$ cat src/rtl/seq_check_sched.sv
// rtl/seq_check_sched.sv - round-robin scheduler sharing one sequence checker among NREQ requesters
// Optional per-requester pass/fail statistics: define SEQ_SCHED_STATS_EN.
module seq_check_sched #(
  parameter int NREQ = 4,
  parameter int WIN  = 5,
  parameter int LAT  = 2,
  localparam int IDW = $clog2(NREQ)
) (
  input  logic            clk,
  input  logic            rst,
  input  logic [NREQ-1:0] req,
  output logic [NREQ-1:0] gnt,
  output logic            busy,
  output logic            chk_en,
  input  logic            chk_match,
  input  logic            chk_fail,
  output logic            done,
  output logic [IDW-1:0]  done_id,
  output logic            done_pass,
  output logic            done_err,
  output logic            done_tmo,
  input  logic [IDW-1:0]  stat_sel,
  output logic [7:0]      stat_pass,
  output logic [7:0]      stat_fail
);

  localparam int TW = $clog2(WIN + LAT + 1);

  typedef enum logic [1:0] {IDLE, ARM, WAIT, DONE} state_t;

  state_t          state, next_state;
  logic [IDW-1:0]  ptr, cur_id, pick, idx;
  logic            found;
  logic [TW-1:0]   timer;
  logic            seen_m, seen_f;
  logic [NREQ-1:0] gnt_d;
  logic            chk_en_d, done_d, busy_d;

  // Scan from the pointer upward, wrapping, and take the first pending requester.
  always_comb begin
    pick  = ptr;
    found = 1'b0;
    idx   = ptr;
    for (int i = 0; i < NREQ; i++) begin
      if (!found && req[idx]) begin
        found = 1'b1;
        pick  = idx;
      end
      idx = (idx == IDW'(NREQ - 1)) ? '0 : idx + 1'b1;
    end
  end

  always_ff @(posedge clk or posedge rst) begin
    if (rst) state <= IDLE;
    else     state <= next_state;
  end

  always_comb begin
    next_state = state;
    case (state)
      IDLE:    if (found) next_state = ARM;
      ARM:     next_state = WAIT;
      WAIT:    if (timer == '0) next_state = DONE;
      DONE:    next_state = IDLE;
      default: next_state = IDLE;
    endcase
  end

  always_comb begin
    gnt_d    = '0;
    if (state == IDLE && found) gnt_d = NREQ'(1) << pick;
    chk_en_d = (state == ARM);
    done_d   = (state == DONE);
    busy_d   = (next_state != IDLE);
  end

  always_ff @(posedge clk or posedge rst) begin
    if (rst) begin
      gnt       <= '0;
      busy      <= 1'b0;
      chk_en    <= 1'b0;
      done      <= 1'b0;
      done_id   <= '0;
      done_pass <= 1'b0;
      done_err  <= 1'b0;
      done_tmo  <= 1'b0;
      ptr       <= '0;
      cur_id    <= '0;
      timer     <= '0;
      seen_m    <= 1'b0;
      seen_f    <= 1'b0;
    end else begin
      gnt       <= gnt_d;
      busy      <= busy_d;
      chk_en    <= chk_en_d;
      done      <= done_d;
      done_pass <= 1'b0;
      done_err  <= 1'b0;
      done_tmo  <= 1'b0;
      case (state)
        IDLE: if (found) cur_id <= pick;
        ARM: begin
          timer  <= TW'(WIN + LAT - 1);
          seen_m <= 1'b0;
          seen_f <= 1'b0;
        end
        WAIT: begin
          seen_m <= seen_m | chk_match;
          seen_f <= seen_f | chk_fail;
          if (timer != '0) timer <= timer - 1'b1;
        end
        DONE: begin
          done_id   <= cur_id;
          done_pass <= seen_m & ~seen_f;
          done_err  <= seen_m & seen_f;
          done_tmo  <= ~seen_m & ~seen_f;
          // Move past the served requester so a still-high req waits its turn.
          ptr       <= (cur_id == IDW'(NREQ - 1)) ? '0 : cur_id + 1'b1;
        end
        default: ;
      endcase
    end
  end

`ifdef SEQ_SCHED_STATS_EN
  logic [7:0] pass_cnt [NREQ];
  logic [7:0] fail_cnt [NREQ];

  always_ff @(posedge clk or posedge rst) begin
    if (rst) begin
      for (int i = 0; i < NREQ; i++) begin
        pass_cnt[i] <= '0;
        fail_cnt[i] <= '0;
      end
    end else if (done) begin
      if (done_pass && pass_cnt[done_id] != 8'hff)
        pass_cnt[done_id] <= pass_cnt[done_id] + 8'd1;
      if ((done_err || done_tmo) && fail_cnt[done_id] != 8'hff)
        fail_cnt[done_id] <= fail_cnt[done_id] + 8'd1;
    end
  end

  assign stat_pass = pass_cnt[stat_sel];
  assign stat_fail = fail_cnt[stat_sel];
`else
  logic unused_stat_sel;
  assign unused_stat_sel = ^stat_sel;
  assign stat_pass = 8'h00;
  assign stat_fail = 8'h00;
`endif

endmodule
$ cat config.mk
export PLATFORM = ihp-sg13g2
export DESIGN_NAME = seq_check_sched
export DESIGN_NICKNAME = d
export VERILOG_FILES = /design/src/rtl/seq_check_sched.sv
export SDC_FILE = /design/constraint.sdc
export NUM_CORES = 1
export LEC_CHECK = 0
export ABC_AREA = 1
export BUFFER_PORTS_ARGS = -buffer_cell sg13g2_buf_4
export CAP_MARGIN = 10
export CORE_UTILIZATION = 45
export CTS_CLUSTER_DIAMETER = 30
export DETAILED_ROUTE_END_ITERATION = 16
export PLACE_DENSITY_LB_ADDON = 0.1
export SETUP_SLACK_MARGIN = 0.15
export SYNTH_ARGS = -nofsm -noshare
export SYNTH_HDL_FRONTEND = slang
export SYNTH_SLANG_ARGS = --single-unit
$ cat constraint.sdc
create_clock -name clk -period 1.3 [get_ports clk]
set_input_delay 0.26 -clock clk [delete_from_list [all_inputs] [get_ports clk]]
set_output_delay 0.26 -clock clk [all_outputs]
set_load 0.05 [all_outputs]
$ cat ihp-sg13g2_excerpts/config.mk
# Some lines of ihp-sg13g2/config.mk
# A value set with ?= is a default, which the design's own settings replace.
export DONT_USE_CELLS += \
sg13g2_lgcp_1 \
sg13g2_sighold \
sg13g2_slgcp_1 \
sg13g2_dfrbp_2
export IO_PLACER_V ?= Metal2
export IO_PLACER_H ?= Metal3
export CORE_MARGIN ?= 17.5
export PLACE_DENSITY ?= 0.65
export MIN_ROUTING_LAYER    ?= Metal2
export MAX_ROUTING_LAYER    ?= Metal5
$ cat ihp-sg13g2_excerpts/tech.lef
# Some lines of ihp-sg13g2/lef/sg13g2_tech.lef
LAYER Metal1
  TYPE ROUTING ;
  DIRECTION HORIZONTAL ;
  PITCH 0.42 ;
  WIDTH 0.16 ;
END Metal1
LAYER Metal2
  TYPE ROUTING ;
  DIRECTION VERTICAL ;
  PITCH 0.48 ;
  WIDTH 0.20 ;
END Metal2
LAYER Metal3
  TYPE ROUTING ;
  DIRECTION HORIZONTAL ;
  PITCH 0.42 ;
  WIDTH 0.20 ;
END Metal3
LAYER Metal4
  TYPE ROUTING ;
  DIRECTION VERTICAL ;
  PITCH 0.48 ;
  WIDTH 0.20 ;
END Metal4
LAYER Metal5
  TYPE ROUTING ;
  DIRECTION HORIZONTAL ;
  PITCH 0.42 ;
  WIDTH 0.20 ;
END Metal5
# Some lines of ihp-sg13g2/lef/sg13g2_stdcell.lef
SITE CoreSite
  CLASS CORE ;
  SIZE 0.48 BY 3.78 ;
END CoreSite
$ cat ihp-sg13g2_excerpts/setRC.tcl
# Some lines of ihp-sg13g2/setRC.tcl
# kohm/um and pF/um, for estimates until the routed wires are extracted.
set_layer_rc -layer Metal2 -resistance 2.53519E-03 -capacitance 1.69121E-04
set_layer_rc -layer Metal3 -resistance 1.54329E-03 -capacitance 1.82832E-04
set_layer_rc -layer Metal4 -resistance 6.31424E-04 -capacitance 1.66454E-04
set_layer_rc -layer Metal5 -resistance 6.84051E-04 -capacitance 8.57431E-05
set_wire_rc -signal -resistance 2.07259E-03 -capacitance 1.73072E-04
set_wire_rc -clock -resistance 2.48603E-03 -capacitance 1.44812E-04
$ cat ihp-sg13g2_excerpts/cells.lib
/* Excerpt of the cell library that the flow read, with its values unchanged. Cells: for some kinds
   of gate, the type with the most instances after synthesis of the first run. It also covers part
   of the worst setup path after synthesis of the first run. Delay tables are given for some arcs of
   that path. Other cells, attributes and tables are omitted. */
/* ihp-sg13g2/lib/sg13g2_stdcell_typ_1p20V_25C.lib */
library (sg13g2_stdcell_typ_1p20V_25C) {
  delay_model : table_lookup;
  capacitive_load_unit (1,pf);
  leakage_power_unit : "1pW";
  time_unit : "1ns";
  voltage_unit : "1V";
  input_threshold_pct_fall : 50;
  input_threshold_pct_rise : 50;
  nom_temperature : 25;
  nom_voltage : 1.2;
  output_threshold_pct_fall : 50;
  output_threshold_pct_rise : 50;
  slew_lower_threshold_pct_fall : 20;
  slew_lower_threshold_pct_rise : 20;
  slew_upper_threshold_pct_fall : 80;
  slew_upper_threshold_pct_rise : 80;
  operating_conditions (sg13g2_stdcell_typ_1p20V_25C) {
    process : 1;
    temperature : 25;
    voltage : 1.2;
  }
  lu_table_template (TIMING_DELAY_7x7ds1) {
    variable_1 : input_net_transition;
    variable_2 : total_output_net_capacitance;
  }
  cell (sg13g2_buf_1) {
    area : 7.2576;
    cell_leakage_power : 110.317;
    pin (X) {
      direction : "output";
      function : "A";
      max_capacitance : 0.3;
    }
    pin (A) {
      direction : "input";
      capacitance : 0.00226339;
      rise_capacitance : 0.00229273;
      fall_capacitance : 0.00223405;
    }
  }
  cell (sg13g2_buf_16) {
    area : 45.36;
    pin (X) {
      direction : "output";
      function : "A";
      max_capacitance : 4.8;
      timing () {
        related_pin : "A";
        timing_sense : positive_unate;
        timing_type : combinational;
        cell_rise (TIMING_DELAY_7x7ds1) {
          index_1 ("0.0186, 0.0966, 0.174, 0.3294, 0.6408, 1.263, 2.5074");
          index_2 ("0.001, 0.3744, 0.624, 1.0368, 1.728, 2.88, 4.8");
          values ( \
            "0.0559696, 0.129942, 0.174003, 0.246122, 0.366899, 0.567565, 0.901839", \
            "0.09361, 0.168776, 0.212744, 0.284899, 0.405533, 0.606663, 0.940961", \
            "0.118026, 0.195208, 0.238981, 0.311206, 0.431669, 0.632459, 0.966917", \
            "0.153532, 0.234971, 0.278392, 0.350112, 0.470125, 0.670778, 1.00496", \
            "0.20233, 0.294003, 0.336776, 0.408536, 0.527923, 0.72739, 1.06152", \
            "0.267844, 0.375442, 0.419163, 0.490642, 0.60992, 0.808407, 1.14129", \
            "0.357741, 0.487835, 0.534002, 0.609052, 0.728364, 0.926306, 1.25873" \
          );
        }
      }
    }
    pin (A) {
      direction : "input";
      capacitance : 0.0170499;
      rise_capacitance : 0.0173358;
      fall_capacitance : 0.016764;
    }
  }
  cell (sg13g2_dfrbpq_1) {
    area : 48.9888;
    cell_leakage_power : 510.516;
    pin (Q) {
      direction : "output";
      function : "IQ";
      max_capacitance : 0.3;
      timing () {
        related_pin : "CLK";
        timing_sense : non_unate;
        timing_type : rising_edge;
        cell_rise (TIMING_DELAY_7x7ds1) {
          index_1 ("0.0186, 0.0966, 0.174, 0.3294, 0.6408, 1.263, 2.5074");
          index_2 ("0.001, 0.0234, 0.039, 0.0648, 0.108, 0.18, 0.3");
          values ( \
            "0.156312, 0.221556, 0.264872, 0.336742, 0.456284, 0.655461, 0.98727", \
            "0.193883, 0.259702, 0.303134, 0.374646, 0.494267, 0.693571, 1.02603", \
            "0.219552, 0.28525, 0.328671, 0.400172, 0.519756, 0.718981, 1.05283", \
            "0.258003, 0.323679, 0.367198, 0.438686, 0.558207, 0.75734, 1.0894", \
            "0.313349, 0.378983, 0.422406, 0.494019, 0.613563, 0.812697, 1.14462", \
            "0.389671, 0.455303, 0.498808, 0.570266, 0.689911, 0.889149, 1.22102", \
            "0.492522, 0.55849, 0.601935, 0.673454, 0.793027, 0.992345, 1.32417" \
          );
        }
      }
    }
    pin (CLK) {
      direction : "input";
      capacitance : 0.00276968;
      rise_capacitance : 0.00296935;
      fall_capacitance : 0.00253673;
    }
    pin (D) {
      direction : "input";
      capacitance : 0.00141962;
      rise_capacitance : 0.00140953;
      fall_capacitance : 0.00142972;
    }
    pin (RESET_B) {
      direction : "input";
      capacitance : 0.00508666;
      rise_capacitance : 0.00509659;
      fall_capacitance : 0.00507838;
    }
    ff (IQ,IQN) {
      clear : "RESET_B'";
      clocked_on : "CLK";
      next_state : "D";
    }
  }
  cell (sg13g2_inv_1) {
    area : 5.4432;
    cell_leakage_power : 63.0032;
    pin (Y) {
      direction : "output";
      function : "!(A)";
      max_capacitance : 0.3;
    }
    pin (A) {
      direction : "input";
      capacitance : 0.00286745;
      rise_capacitance : 0.0029192;
      fall_capacitance : 0.00281571;
    }
  }
  cell (sg13g2_nand2_1) {
    area : 7.2576;
    cell_leakage_power : 81.2456;
    pin (Y) {
      direction : "output";
      function : "!(A*B)";
      max_capacitance : 0.3;
    }
    pin (A) {
      direction : "input";
      capacitance : 0.00288593;
      rise_capacitance : 0.00292764;
      fall_capacitance : 0.00284422;
    }
    pin (B) {
      direction : "input";
      capacitance : 0.00297812;
      rise_capacitance : 0.00309603;
      fall_capacitance : 0.0028602;
    }
  }
  cell (sg13g2_nand4_1) {
    area : 10.8864;
    pin (Y) {
      direction : "output";
      function : "!(A*B*C*D)";
      max_capacitance : 0.3;
      timing () {
        related_pin : "C";
        timing_sense : negative_unate;
        timing_type : combinational;
        cell_fall (TIMING_DELAY_7x7ds1) {
          index_1 ("0.0186, 0.0966, 0.174, 0.3294, 0.6408, 1.263, 2.5074");
          index_2 ("0.001, 0.0234, 0.039, 0.0648, 0.108, 0.18, 0.3");
          values ( \
            "0.0791897, 0.257114, 0.379621, 0.581898, 0.920276, 1.48483, 2.42468", \
            "0.10484, 0.287102, 0.410026, 0.612881, 0.951772, 1.51633, 2.45636", \
            "0.122763, 0.31317, 0.436788, 0.639716, 0.978718, 1.5433, 2.48382", \
            "0.149237, 0.359991, 0.487556, 0.692292, 1.03187, 1.59691, 2.53813", \
            "0.184844, 0.43981, 0.57861, 0.793643, 1.13878, 1.70466, 2.64554", \
            "0.231357, 0.56474, 0.728882, 0.968928, 1.3381, 1.91894, 2.86522", \
            "0.305536, 0.750595, 0.96008, 1.24848, 1.67121, 2.30329, 3.28792" \
          );
        }
      }
    }
    pin (A) {
      direction : "input";
      capacitance : 0.00287103;
      rise_capacitance : 0.00290247;
      fall_capacitance : 0.00283958;
    }
    pin (B) {
      direction : "input";
      capacitance : 0.00301034;
      rise_capacitance : 0.00310698;
      fall_capacitance : 0.00291369;
    }
    pin (C) {
      direction : "input";
      capacitance : 0.00302907;
      rise_capacitance : 0.00313842;
      fall_capacitance : 0.00291972;
    }
    pin (D) {
      direction : "input";
      capacitance : 0.00299934;
      rise_capacitance : 0.00312127;
      fall_capacitance : 0.00287742;
    }
  }
  cell (sg13g2_o21ai_1) {
    area : 9.072;
    cell_leakage_power : 126.64;
    pin (Y) {
      direction : "output";
      function : "!((A1+A2)*B1)";
      max_capacitance : 0.3;
    }
    pin (A1) {
      direction : "input";
      capacitance : 0.00337155;
      rise_capacitance : 0.00346418;
      fall_capacitance : 0.00327892;
    }
    pin (A2) {
      direction : "input";
      capacitance : 0.0033406;
      rise_capacitance : 0.00352754;
      fall_capacitance : 0.00315366;
    }
    pin (B1) {
      direction : "input";
      capacitance : 0.00320963;
      rise_capacitance : 0.00329962;
      fall_capacitance : 0.00311964;
    }
  }
}
Use of the excerpt's cells after synthesis of the first run
{"lib_cell": "nand2_1", "count": 32, "area_um2": 232.2}
{"lib_cell": "dfrbpq_1", "count": 23, "area_um2": 1126.7}
{"lib_cell": "buf_1", "count": 16, "area_um2": 116.1}
{"lib_cell": "inv_1", "count": 14, "area_um2": 76.2}
{"lib_cell": "o21ai_1", "count": 11, "area_um2": 99.8}
{"lib_cell": "buf_16", "count": 1, "area_um2": 45.4}
{"lib_cell": "nand4_1", "count": 1, "area_um2": 10.9}
{"lib_cell": "types not in the excerpt (15)", "count": 44, "area_um2": 455.4}
{"lib_cell": "total", "count": 142, "area_um2": 2162.7}

Worst setup path after synthesis of the first run, arc by arc
OpenSTA, ideal clock, no wires.
{"block": "synth_launch", "kind": "reg-to-reg", "launch_clock_arrival_ns": 0.0000}
{"lib_cell": "dfrbpq_1", "arc": "CLK->Q", "edge_in_out": "rise->rise", "input_transition_ns": 0.0000, "load_cap_pF": 0.0173, "cell_delay_ns": 0.1948, "t_out_ns": 0.1948}
{"lib_cell": "buf_16", "arc": "A->X", "edge_in_out": "rise->rise", "input_transition_ns": 0.0798, "load_cap_pF": 0.0481, "cell_delay_ns": 0.0950, "t_out_ns": 0.2898}
{"lib_cell": "inv_8", "arc": "A->Y", "edge_in_out": "rise->fall", "input_transition_ns": 0.0286, "load_cap_pF": 0.0315, "cell_delay_ns": 0.0278, "t_out_ns": 0.3176}
{"lib_cell": "nand2_2", "arc": "A->Y", "edge_in_out": "fall->rise", "input_transition_ns": 0.0200, "load_cap_pF": 0.0086, "cell_delay_ns": 0.0318, "t_out_ns": 0.3494}
{"lib_cell": "nand2_2", "arc": "A->Y", "edge_in_out": "rise->fall", "input_transition_ns": 0.0275, "load_cap_pF": 0.0060, "cell_delay_ns": 0.0414, "t_out_ns": 0.3908}
{"lib_cell": "o21ai_1", "arc": "A2->Y", "edge_in_out": "fall->rise", "input_transition_ns": 0.0321, "load_cap_pF": 0.0123, "cell_delay_ns": 0.1440, "t_out_ns": 0.5348}
{"lib_cell": "nand4_1", "arc": "C->Y", "edge_in_out": "rise->fall", "input_transition_ns": 0.1584, "load_cap_pF": 0.0057, "cell_delay_ns": 0.1587, "t_out_ns": 0.6934}
{"lib_cell": "nand2_1", "arc": "A->Y", "edge_in_out": "fall->rise", "input_transition_ns": 0.1096, "load_cap_pF": 0.0057, "cell_delay_ns": 0.0642, "t_out_ns": 0.7576}
{"lib_cell": "nand2_2", "arc": "A->Y", "edge_in_out": "rise->fall", "input_transition_ns": 0.0507, "load_cap_pF": 0.0083, "cell_delay_ns": 0.0539, "t_out_ns": 0.8115}
{"lib_cell": "nand2_2", "arc": "A->Y", "edge_in_out": "fall->rise", "input_transition_ns": 0.0472, "load_cap_pF": 0.0118, "cell_delay_ns": 0.0449, "t_out_ns": 0.8564}
{"lib_cell": "inv_2", "arc": "A->Y", "edge_in_out": "rise->fall", "input_transition_ns": 0.0516, "load_cap_pF": 0.0113, "cell_delay_ns": 0.0394, "t_out_ns": 0.8959}
{"lib_cell": "nor2_2", "arc": "A->Y", "edge_in_out": "fall->rise", "input_transition_ns": 0.0289, "load_cap_pF": 0.0014, "cell_delay_ns": 0.0437, "t_out_ns": 0.9396}
{"block": "synth_capture", "arrival_time_ns": 0.9396, "required_ns": 1.1796, "setup_slack_ns": 0.2400}

==> flow_summary_export.csv, run 1 <==
group,metric,value,unit
status,status,"finished clean",
floorplan,num_rows,17,
min_path,hold_path.class,"in -> reg",
clock_tree,path_clk_slew,0.07,ns
sta,slew_viol_final,0,
sta,setup-tns-final,0,ns
clock_tree,clockBufferDepth,2,
clock_tree,cts_sinks,23,
grt,grt_use_metal2,11.9,%
sta,setup_viol_count_final,0,
clock_tree,tritoncts,"built",
logic_synthesis,ys_seq_area_share,52.1,%
clock_tree,clockRootBuffer,"buf_2",
pwr,cellLeakagePower,129,nW
routing,vias_per_cell,5.02,
sta,fin_crit_sh,93.9,%
floorplan,die_area,10900,um2
pwr,p_total,3.08,mW
critical_path,path_max_fanout,7,
clock_tree,htreeDepth,2,
sta,tightest_slew,0.254,ns
floorplan,core_area,4410,um2
routing,vias,878,
routing,drt-initial-drc-count,47,
critical_path,critPathArrivalTime,1.29,ns
clock_tree,cts_made_buffers,5,
grt,grt_use_metal3,6.90,%
grt,grt_pass1_wl,5390,um
place,gp_congestion,0.507,
grt,grt_overflow_total,0,
grt,track_usage,4.55,%
clock_tree,clock_latency,0.19,ns
grt,busiest_layer,"Metal2",
critical_path,path_class,"reg -> reg",
routing,drc,0,
finish,design_area,2570,um2
pwr,power_density,1200,nW/um2
routing,wl_per_cell,19.3,um
floorplan,initial_utilization,49.0,%
pwr,vdd_drop_max,17500,uV
floorplan,taps,0,
sta,hold_ws,0.227,ns
sta,max_freq,0.820,GHz
finish,final_common_cell,"nand2_1",
routing,routed_wl,3380,um
sta,slew_headroom,89.9,%
place,post_dp_cell_area,2420,um2
sta,fin_skew,0.00774,ns
logic_synthesis,synth_cell_types,22,
place,io_buffers,19,
floorplan,fp.dieW,104,um
critical_path,critPathRequiredTime,1.37,ns
floorplan,fp.dieH,104,um
grt,grt_pass1_vias,926,
finish,final_cell_mix,"23 x nand2_1, 21 x dfrbpq_1, 19 x buf_4",
place,post-dp-hpwl,2640,um
routing,final_antenna_net_count,0,
sta,layout_min_cycle_time,1.22,ns
grt,antenna_found_initial,0,
finish,nets,186,
logic_synthesis,avgSynthCellArea,15.2,um2
finish,diodes,0,
logic_synthesis,synth_area,2160,um2
sta,drv_fanout,0,
finish,nFillCells,242,
sta,rsz0062_at_grt,"true",
finish,syn2layout_area_growth,18.9,%
logic_synthesis,ys.warnings.count,1,
floorplan,ios,38,
critical_path,cp-start-kind,"flop",
grt,grt_util_metal4,0,%
logic_synthesis,syn_inst,142,
routing,dr.pass1.iters,4,
finish,layout-drive-gt1-share,33.7,%
flow_run,maxCapViolCount,0,
logic_synthesis,synth.ff_latch_count,23,
grt,grt_start_max_net_pins,9,
critical_path,end_kind,"flop",
sta,hold_violations,0,
==> per-stage QoR <==
stage	instances	worst slack [ns]	utilization (%)
floorplan	157	0.240	-
global route	175	-0.0120	58.3
detailed placement	163	0.0239	54.8
global placement	163	0.0716	54.8
finish	175	0.0798	58.3
CTS	172	0.116	57.3
==> cell type report <==
class	count	area, um2	area share [%]
flip-flops and latches	23	1130	44.0
multi-input cells	85	816	31.8
repair buffers	29	352	13.7
tie cells	16	116	4.52
inverters	16	105	4.09
clock buffers	5	45.4	1.76
clock inverters	1	5.44	0.212
==> state kept, by name, summed over array words and instances (netlist names), 2 cells and up <==
register  flops
cur_id        2
done_id       2
gnt           4
ptr           2
state         2
timer         3
==> cell families (layout without fill, tap and decap cells) <==
logic type	after synthesis	after routing	share of synthesized area (%)
simple gates	67	67	26.2
buf+inv	33	51	12.2
flops	23	23	52.1
compound gates	13	13	5.54
xor+xnor	3	3	2.01
mux	2	2	1.68
other cells	1	16	0.336
==> worst paths after layout <==
path	from	endpoint	slack, ns	cells past startpoint
setup / recovery	ptr[0]$_DFFE_PP0P_	gnt[1]$_DFF_PP0_	0.08	9
hold / removal	chk_fail	seen_f$_DFFE_PP0P_	0.23	3
setup reg to reg	ptr[0]$_DFFE_PP0P_	gnt[1]$_DFF_PP0_	0.08	9
hold reg to reg	seen_f$_DFFE_PP0P_	done_pass$_DFF_PP0_	0.29	1
max in group asynchronous	rst	state[1]$_DFF_PP0_	0.64	3
min in group asynchronous	rst	cur_id[1]$_DFFE_PP0P_	0.42	2
==> critical path, cell delays in order, from the launching register on <==
cell,delay (ns)
dfrbpq_2,0.27
buf_2,0.11
nand2_2,0.06
nand3_1,0.05
o21ai_1,0.12
nand2_1,0.08
nor2_2,0.05
nor3_2,0.19
nand2_2,0.12
nor2_2,0.07
==> Yosys cell counts <==
cell type	count	share of area, %
a21oi_1	1	0.42
a22oi_1	1	0.50
buf_1	16	5.4
buf_16	1	2.1
dfrbpq_1	23	52
inv_1	14	3.5
inv_2	1	0.34
inv_8	1	0.84
mux2_1	2	1.7
nand2_1	32	11
nand2_2	9	4.5
nand2b_1	1	0.42
nand3_1	6	2.5
nand4_1	1	0.50
nor2_1	9	3.0
nor2_2	4	2.0
nor3_1	4	1.7
nor3_2	1	0.76
o21ai_1	11	4.6
tielo	1	0.34
xnor2_1	2	1.3
xor2_1	1	0.67
==> power breakdown <==
| group | switching [mW] | internal, mW | total (mW) |
|---|---|---|---|
| combinational | 0.882 | 0.496 | 1.38 |
| sequential | 0.137 | 1.35 | 1.49 |
| clock | 0.133 | 0.0791 | 0.212 |
| total | 1.15 | 1.93 | 3.08 |
==> routing by layer <==
metal,vias to the layer above,wire length (um),part of all wire [%]
Metal5,-,0,0
Metal4,0,37,1.1
Metal3,8,1300,38
Metal2,375,2040,60
Metal1,495,-,-
==> what timing repair did <==
item                                   in CTS  in global routing
setup endpoints to repair                   7                  7
cloned                                      0                  0
gates resized for setup                    13                  5
hold buffers                                0                  0
pin swaps                                   7                 14
endpoints found under the hold margin       0                  0
setup buffers                               3                  3
Power figures use the tool's default switching activity.
==> run 2: changes to the inputs <==
Settings changed: CORE_UTILIZATION 45 to 44.
==> flow_summary_export.csv, run 2 (synthesis gave the netlist of run 1 again) <==
group,metric,value,unit
status,status,"finished clean",
sta,max_freq,0.844,GHz
critical_path,worstRegToRegCells,10,
critical_path,critPathArrivalTime,1.25,ns
routing,vias_per_cell,5.02,
clock_tree,clockRootBuffer,"buf_4",
grt,grt_start_max_net_pins,8,
sta,rsz0062_at_grt,"true",
grt,grt_use_metal3,6.85,%
critical_path,r2r-start,"ptr[0]$_DFFE_PP0P_",
routing,dr.pass1.iters,4,
floorplan,die_area,11000,um2
critical_path,critPathRequiredTime,1.37,ns
pwr,cellLeakagePower,149,nW
pwr,p_switching,1.15,mW
finish,top_regs,"gnt x4, timer x3",
floorplan,initial_utilization,45.7,%
sta,fin_crit_sh,91.1,%
grt,grt_overflow_total,0,
routing,routed_wl,3360,um
finish,nFillCells,263,
clock_tree,clockBufferDepth,2,
routing,wl_per_cell,19.0,um
clock_tree,htreeDepth,2,
critical_path,critical-path-slowest-cell,"dfrbpq_2",
critical_path,cp_num_buf_inv,2,
finish,final_cell_mix,"24 x nand2_1, 24 x buf_4, 21 x dfrbpq_1",
pwr,p_total,3.14,mW
finish,fin_cells,177,
critical_path,path_max_fanout,7,
sta,slew_headroom,90.6,%
grt,antenna_found_initial,0,
finish,largest_reg_flops,4,
sta,hold_violations,0,
pwr,internal-power,2.00,mW
min_path,hold_path.class,"in -> reg",
place,dp_cells,163,
pwr,pwr-share-clk,9.1,%
finish,syn2layout_area_growth,20.1,%
sta,slew_viol_final,0,
pwr,seqPwrFrac,47.6,%
critical_path,end_kind,"flop",
sta,tightest_slew,0.236,ns
floorplan,fp.dieH,105,um
grt,grt_use_metal2,11.6,%
sta,layout_min_cycle_time,1.18,ns
floorplan,core_area,4740,um2
clock_tree,cts_sinks,23,
grt,grt_util_metal4,0,%
routing,vias,888,
routing,wl_metal2,1900,um
routing,drc,0,
critical_path,cp.depth,10,
critical_path,rr_endpoint,"gnt[1]$_DFF_PP0_",
sta,setup_viol_count_final,0,
critical_path,max_stage_delay,0.27,ns
finish,layout-drive-gt1-share,31.1,%
finish,multi_input_area,806,um2
min_path,min_from,"chk_fail",
routing,wl_metal3,1410,um
clock_tree,path_clk_slew,0.04,ns
pwr,switching_share,36.5,%
grt,grt_pass1_vias,857,
floorplan,taps,0,
sta,fin_skew,0.00221,ns
pwr,vdd_drop_max,4160,uV
routing,wl_metal4,54,um
grt,grt_pass1_wl,5230,um
critical_path,cp_common_cell,"nand2_2",
critical_path,path_class,"reg -> reg",
critical_path,cp-start-kind,"flop",
clock_tree,clock_latency,0.19,ns
pwr,power_density,1210,nW/um2
place,gp_congestion,0.548,
floorplan,num_rows,18,
flow_run,maxCapViolCount,0,
min_path,hold_end,"seen_f$_DFFE_PP0P_",
routing,final_antenna_net_count,0,
floorplan,fp.dieW,105,um
finish,seqCellArea,1130,um2
critical_path,crit_chain,"xor2_1 -> nand2_2 -> nand2_2 -> buf_1 -> nor3_1 -> nor2_2 -> nand3_1 -> nand2_2 -> inv_2 -> nor2_2",
min_path,holdPathStages,3,
floorplan,ios,38,
clock_tree,tritoncts,"built",
clock_tree,cts_made_buffers,5,
critical_path,rrSetupSlack,0.12,ns
critical_path,cpLargestDelayFamily,"simple AND/OR/NAND/NOR gates",
finish,top_register,"gnt",
routing,drt-initial-drc-count,58,
finish,nets,188,
finish,diodes,0,
sta,drv_fanout,0,
place,io_buffers,19,
grt,track_usage,4.45,%
place,post-dp-hpwl,2690,um
pwr,combPwrFrac,43.3,%
grt,busiest_layer,"Metal2",
[run 2: worst max-delay path by stage]
stage / start / to / slack, ns
floorplan: ptr[0]$_DFFE_PP0P_ / gnt[0]$_DFF_PP0_ / 0.24
global placement: ptr[0]$_DFFE_PP0P_ / cur_id[1]$_DFFE_PP0P_ / 0.07
detailed placement: ptr[0]$_DFFE_PP0P_ / gnt[2]$_DFF_PP0_ / 0.04
CTS: ptr[0]$_DFFE_PP0P_ / gnt[1]$_DFF_PP0_ / 0.13
global route: ptr[0]$_DFFE_PP0P_ / gnt[3]$_DFF_PP0_ / -0.0001
finish: ptr[0]$_DFFE_PP0P_ / gnt[1]$_DFF_PP0_ / 0.12
[run 2: cell type report]
type | instances | share of cell area [%]
Tie cell | 16 | 4.47
Timing Repair Buffer | 31 | 14.0
Inverter | 16 | 4.05
Clock buffer | 5 | 2.79
Sequential cell | 23 | 43.5
Clock inverter | 1 | 0.209
Multi-Input combinational cell | 85 | 31.0
[run 2: power by group through the flow]
| stage | Sequential [mW] | Combinational [mW] | Clock [mW] |
|---|---|---|---|
| detailed placement | 1.50 | 1.24 | 0 |
| global placement | 1.49 | 1.20 | 0 |
| CTS | 1.49 | 1.31 | 0.296 |
| finish | 1.49 | 1.36 | 0.286 |
| global route | 1.52 | 1.51 | 0.320 |
| floorplan | 1.61 | 0.873 | 0 |
[run 2: stage by stage]
| stage | setup WS (ns) | TNS [ns] | area, um2 | hold WS [ns] | utilization (%) |
|---|---|---|---|---|---|
| floorplan | 0.240 | 0 | 2270 | 0.235 | - |
| global placement | 0.0672 | 0 | 2410 | 0.240 | 51.0 |
| detailed placement | 0.0379 | 0 | 2410 | 0.245 | 51.0 |
| CTS | 0.130 | 0 | 2540 | 0.229 | 53.7 |
| global route | -0.000131 | -0.000131 | 2600 | 0.230 | 54.9 |
| finish | 0.115 | 0 | 2600 | 0.236 | 54.9 |
[run 2: per-layer routing]
layer   vias up  part of all wire, %
Metal1      504                    -
Metal2      372                   57
Metal3       12                   42
Metal4        0                  1.6
Metal5        -                    0
[run 2: worst register-to-register path, delay by kind of cell (launching register included)]
kind          cells  stage delay, ns
xor+xnor          1            0.17
flops             1            0.27
buf+inv           2            0.12
simple gates      7            0.52
[run 2: repair_timing]
item / CTS / global route
endpoints found under the hold margin: 0 / 0
setup endpoints to repair: 7 / 7
gates cloned: 0 / 0
gates resized for setup: 10 / 5
pin swaps: 6 / 10
hold buffers: 0 / 0
setup buffers: 3 / 5
==> run 3: changes to the inputs <==
Settings changed: BUFFER_PORTS_ARGS -buffer_cell sg13g2_buf_4 to unset, CELL_PAD_IN_SITES_DETAIL_PLACEMENT set to 1, CELL_PAD_IN_SITES_GLOBAL_PLACEMENT set to 2, CORE_UTILIZATION 44 to 38, DONT_BUFFER_PORTS set to 1, REMOVE_ABC_BUFFERS set to 1.
==> flow_summary_export.csv, run 3 (synthesis gave the netlist of run 1 again) <==
group,metric,value,unit
finish,syn2layout_area_growth,7.13,%
sta,rsz0062_at_grt,"true",
floorplan,ios,38,
critical_path,path_max_fanout,7,
routing,drt-initial-drc-count,34,
finish,nets,166,
floorplan,taps,0,
grt,track_usage,4.39,%
clock_tree,clockRootBuffer,"buf_4",
finish,fin_cells,155,
place,io_buffers,0,
critical_path,critPathArrivalTime,1.26,ns
pwr,internal-power,1.90,mW
routing,vias_per_cell,5.26,
routing,final_antenna_net_count,0,
routing,dr.pass1.iters,4,
sta,max_freq,0.850,GHz
routing,drc,0,
clock_tree,hold_buffers,0,
clock_tree,tritoncts,"built",
finish,layout-drive-gt1-share,23.9,%
clock_tree,path_clk_slew,0.05,ns
critical_path,critPathRequiredTime,1.38,ns
place,post-dp-hpwl,2820,um
status,status,"finished clean",
clock_tree,clock_latency,0.20,ns
sta,setup-tns-final,0,ns
floorplan,die_area,12200,um2
finish,final_common_cell,"nand2_1",
clock_tree,cts_sinks,23,
pwr,p_switching,1.13,mW
sta,slew_headroom,90.5,%
routing,wl_per_cell,23.2,um
min_path,hold_path.class,"in -> reg",
pwr,combPwrFrac,36.3,%
grt,grt_pass1_wl,5740,um
grt,grt_start_max_net_pins,9,
pwr,switching_share,37.4,%
clock_tree,clockBufferDepth,2,
pwr,vdd_drop_max,6620,uV
sta,layout_min_cycle_time,1.18,ns
critical_path,end_kind,"flop",
place,gp_congestion,0.512,
sta,tightest_slew,0.239,ns
sta,slew_viol_final,0,
clock_tree,cts_made_buffers,5,
finish,largest_reg_flops,4,
clock_tree,htreeDepth,2,
sta,drv_fanout,0,
place,dp_cells,146,
sta,setup_ws,0.123,ns
min_path,holdPathStages,2,
critical_path,crit_start,"ptr[0]$_DFFE_PP0P_",
finish,final_cell_mix,"24 x nand2_1, 21 x dfrbpq_1, 17 x nand2_2",
finish,top_register,"gnt",
sta,hold_violations,0,
critical_path,path_class,"reg -> reg",
critical_path,rrSetupSlack,0.12,ns
sta,hold_ws,0.166,ns
finish,final_util,43.1,%
floorplan,initial_utilization,40.2,%
grt,grt_pass1_vias,924,
critical_path,r2r-start,"ptr[0]$_DFFE_PP0P_",
finish,top_regs,"gnt x4, timer x3",
floorplan,fp.dieW,110,um
critical_path,cp-start-kind,"flop",
pwr,cellLeakagePower,187,nW
pwr,seqPwrFrac,54.0,%
routing,vias,815,
routing,routed_wl,3600,um
place,place_ws,0.0817,ns
pwr,power_density,1310,nW/um2
floorplan,num_rows,19,
floorplan,fp.dieH,110,um
sta,fin_skew,0.00733,ns
floorplan,core_area,5380,um2
flow_run,maxCapViolCount,0,
grt,grt_overflow_total,0,
sta,fin_crit_sh,90.5,%
finish,diodes,0,
critical_path,rr_endpoint,"gnt[0]$_DFF_PP0_",
sta,setup_viol_count_final,0,
grt,antenna_found_initial,0,
pwr,pwr-share-clk,9.8,%
critical_path,endpoint,"gnt[0]$_DFF_PP0_",
critical_path,worstRegToRegCells,10,
==> run 3: cell types whose count changed in the layout (fill, tap and decap cells not counted) <==
cell / before / now
buf_8: 0 / 1
buf_4: 24 / 5
buf_1: 12 / 8
==> run 3: power groups by stage <==
stage / registers [mW] / clock network (mW) / logic (mW)
after floorplan: 1.63 / 0 / 0.784
after global placement: 1.64 / 0 / 0.984
after detailed placement: 1.65 / 0 / 1.01
after CTS: 1.65 / 0.303 / 1.08
after global routing: 1.67 / 0.335 / 1.24
final: 1.64 / 0.296 / 1.10
==> run 3: cell type report <==
class | count | area [um2]
Clock inverter | 1 | 5.44
Inverter | 16 | 105
Fill cell | 392 | 3060
Sequential cell | 23 | 1130
Timing Repair Buffer | 9 | 81.6
Multi-Input combinational cell | 85 | 806
Tie cell | 16 | 116
Clock buffer | 5 | 72.6
==> run 3: worst min-delay path by stage <==
stage / end / slack [ns] / start
4_1_cts: seen_m$_DFFE_PP0P_ / 0.16 / chk_match
3_5_place_dp: done_tmo$_DFF_PP0_ / 0.25 / seen_m$_DFFE_PP0P_
3_3_place_gp: done_tmo$_DFF_PP0_ / 0.24 / seen_m$_DFFE_PP0P_
5_1_grt: seen_m$_DFFE_PP0P_ / 0.16 / chk_match
2_1_floorplan: done_tmo$_DFF_PP0_ / 0.24 / seen_m$_DFFE_PP0P_
6_report: seen_m$_DFFE_PP0P_ / 0.17 / chk_match
==> run 3: metal layers <==
layer   routed length [um]  GRT usage [%]  vias up
Metal5                   0              0        -
Metal4                   7              0        0
Metal3                1650           7.01        2
Metal2                1940           11.1      356
Metal1                   -              -      457
==> run 3: metrics by stage <==
step,power [mW],area [um2]
finish,3.03,2320
global route,3.24,2320
CTS,3.03,2300
detailed placement,2.66,2170
global placement,2.63,2170
floorplan,2.41,2110
==> run 3: worst max-delay path, stage by stage (launching register included) <==
cell and delay (ns):
dfrbpq_2 0.19, buf_8 0.09, xnor2_1 0.12, nand2_2 0.05
nand2_2 0.07, nor2_2 0.08, nand4_1 0.16, nand3_1 0.12
nand2_2 0.10, inv_2 0.05, nor2_2 0.03
==> run 3: timing repair <==
item	CTS	global route
setup buffers	2	1
endpoints found under the setup margin	7	7
pin swaps	8	8
gates resized for setup	13	2
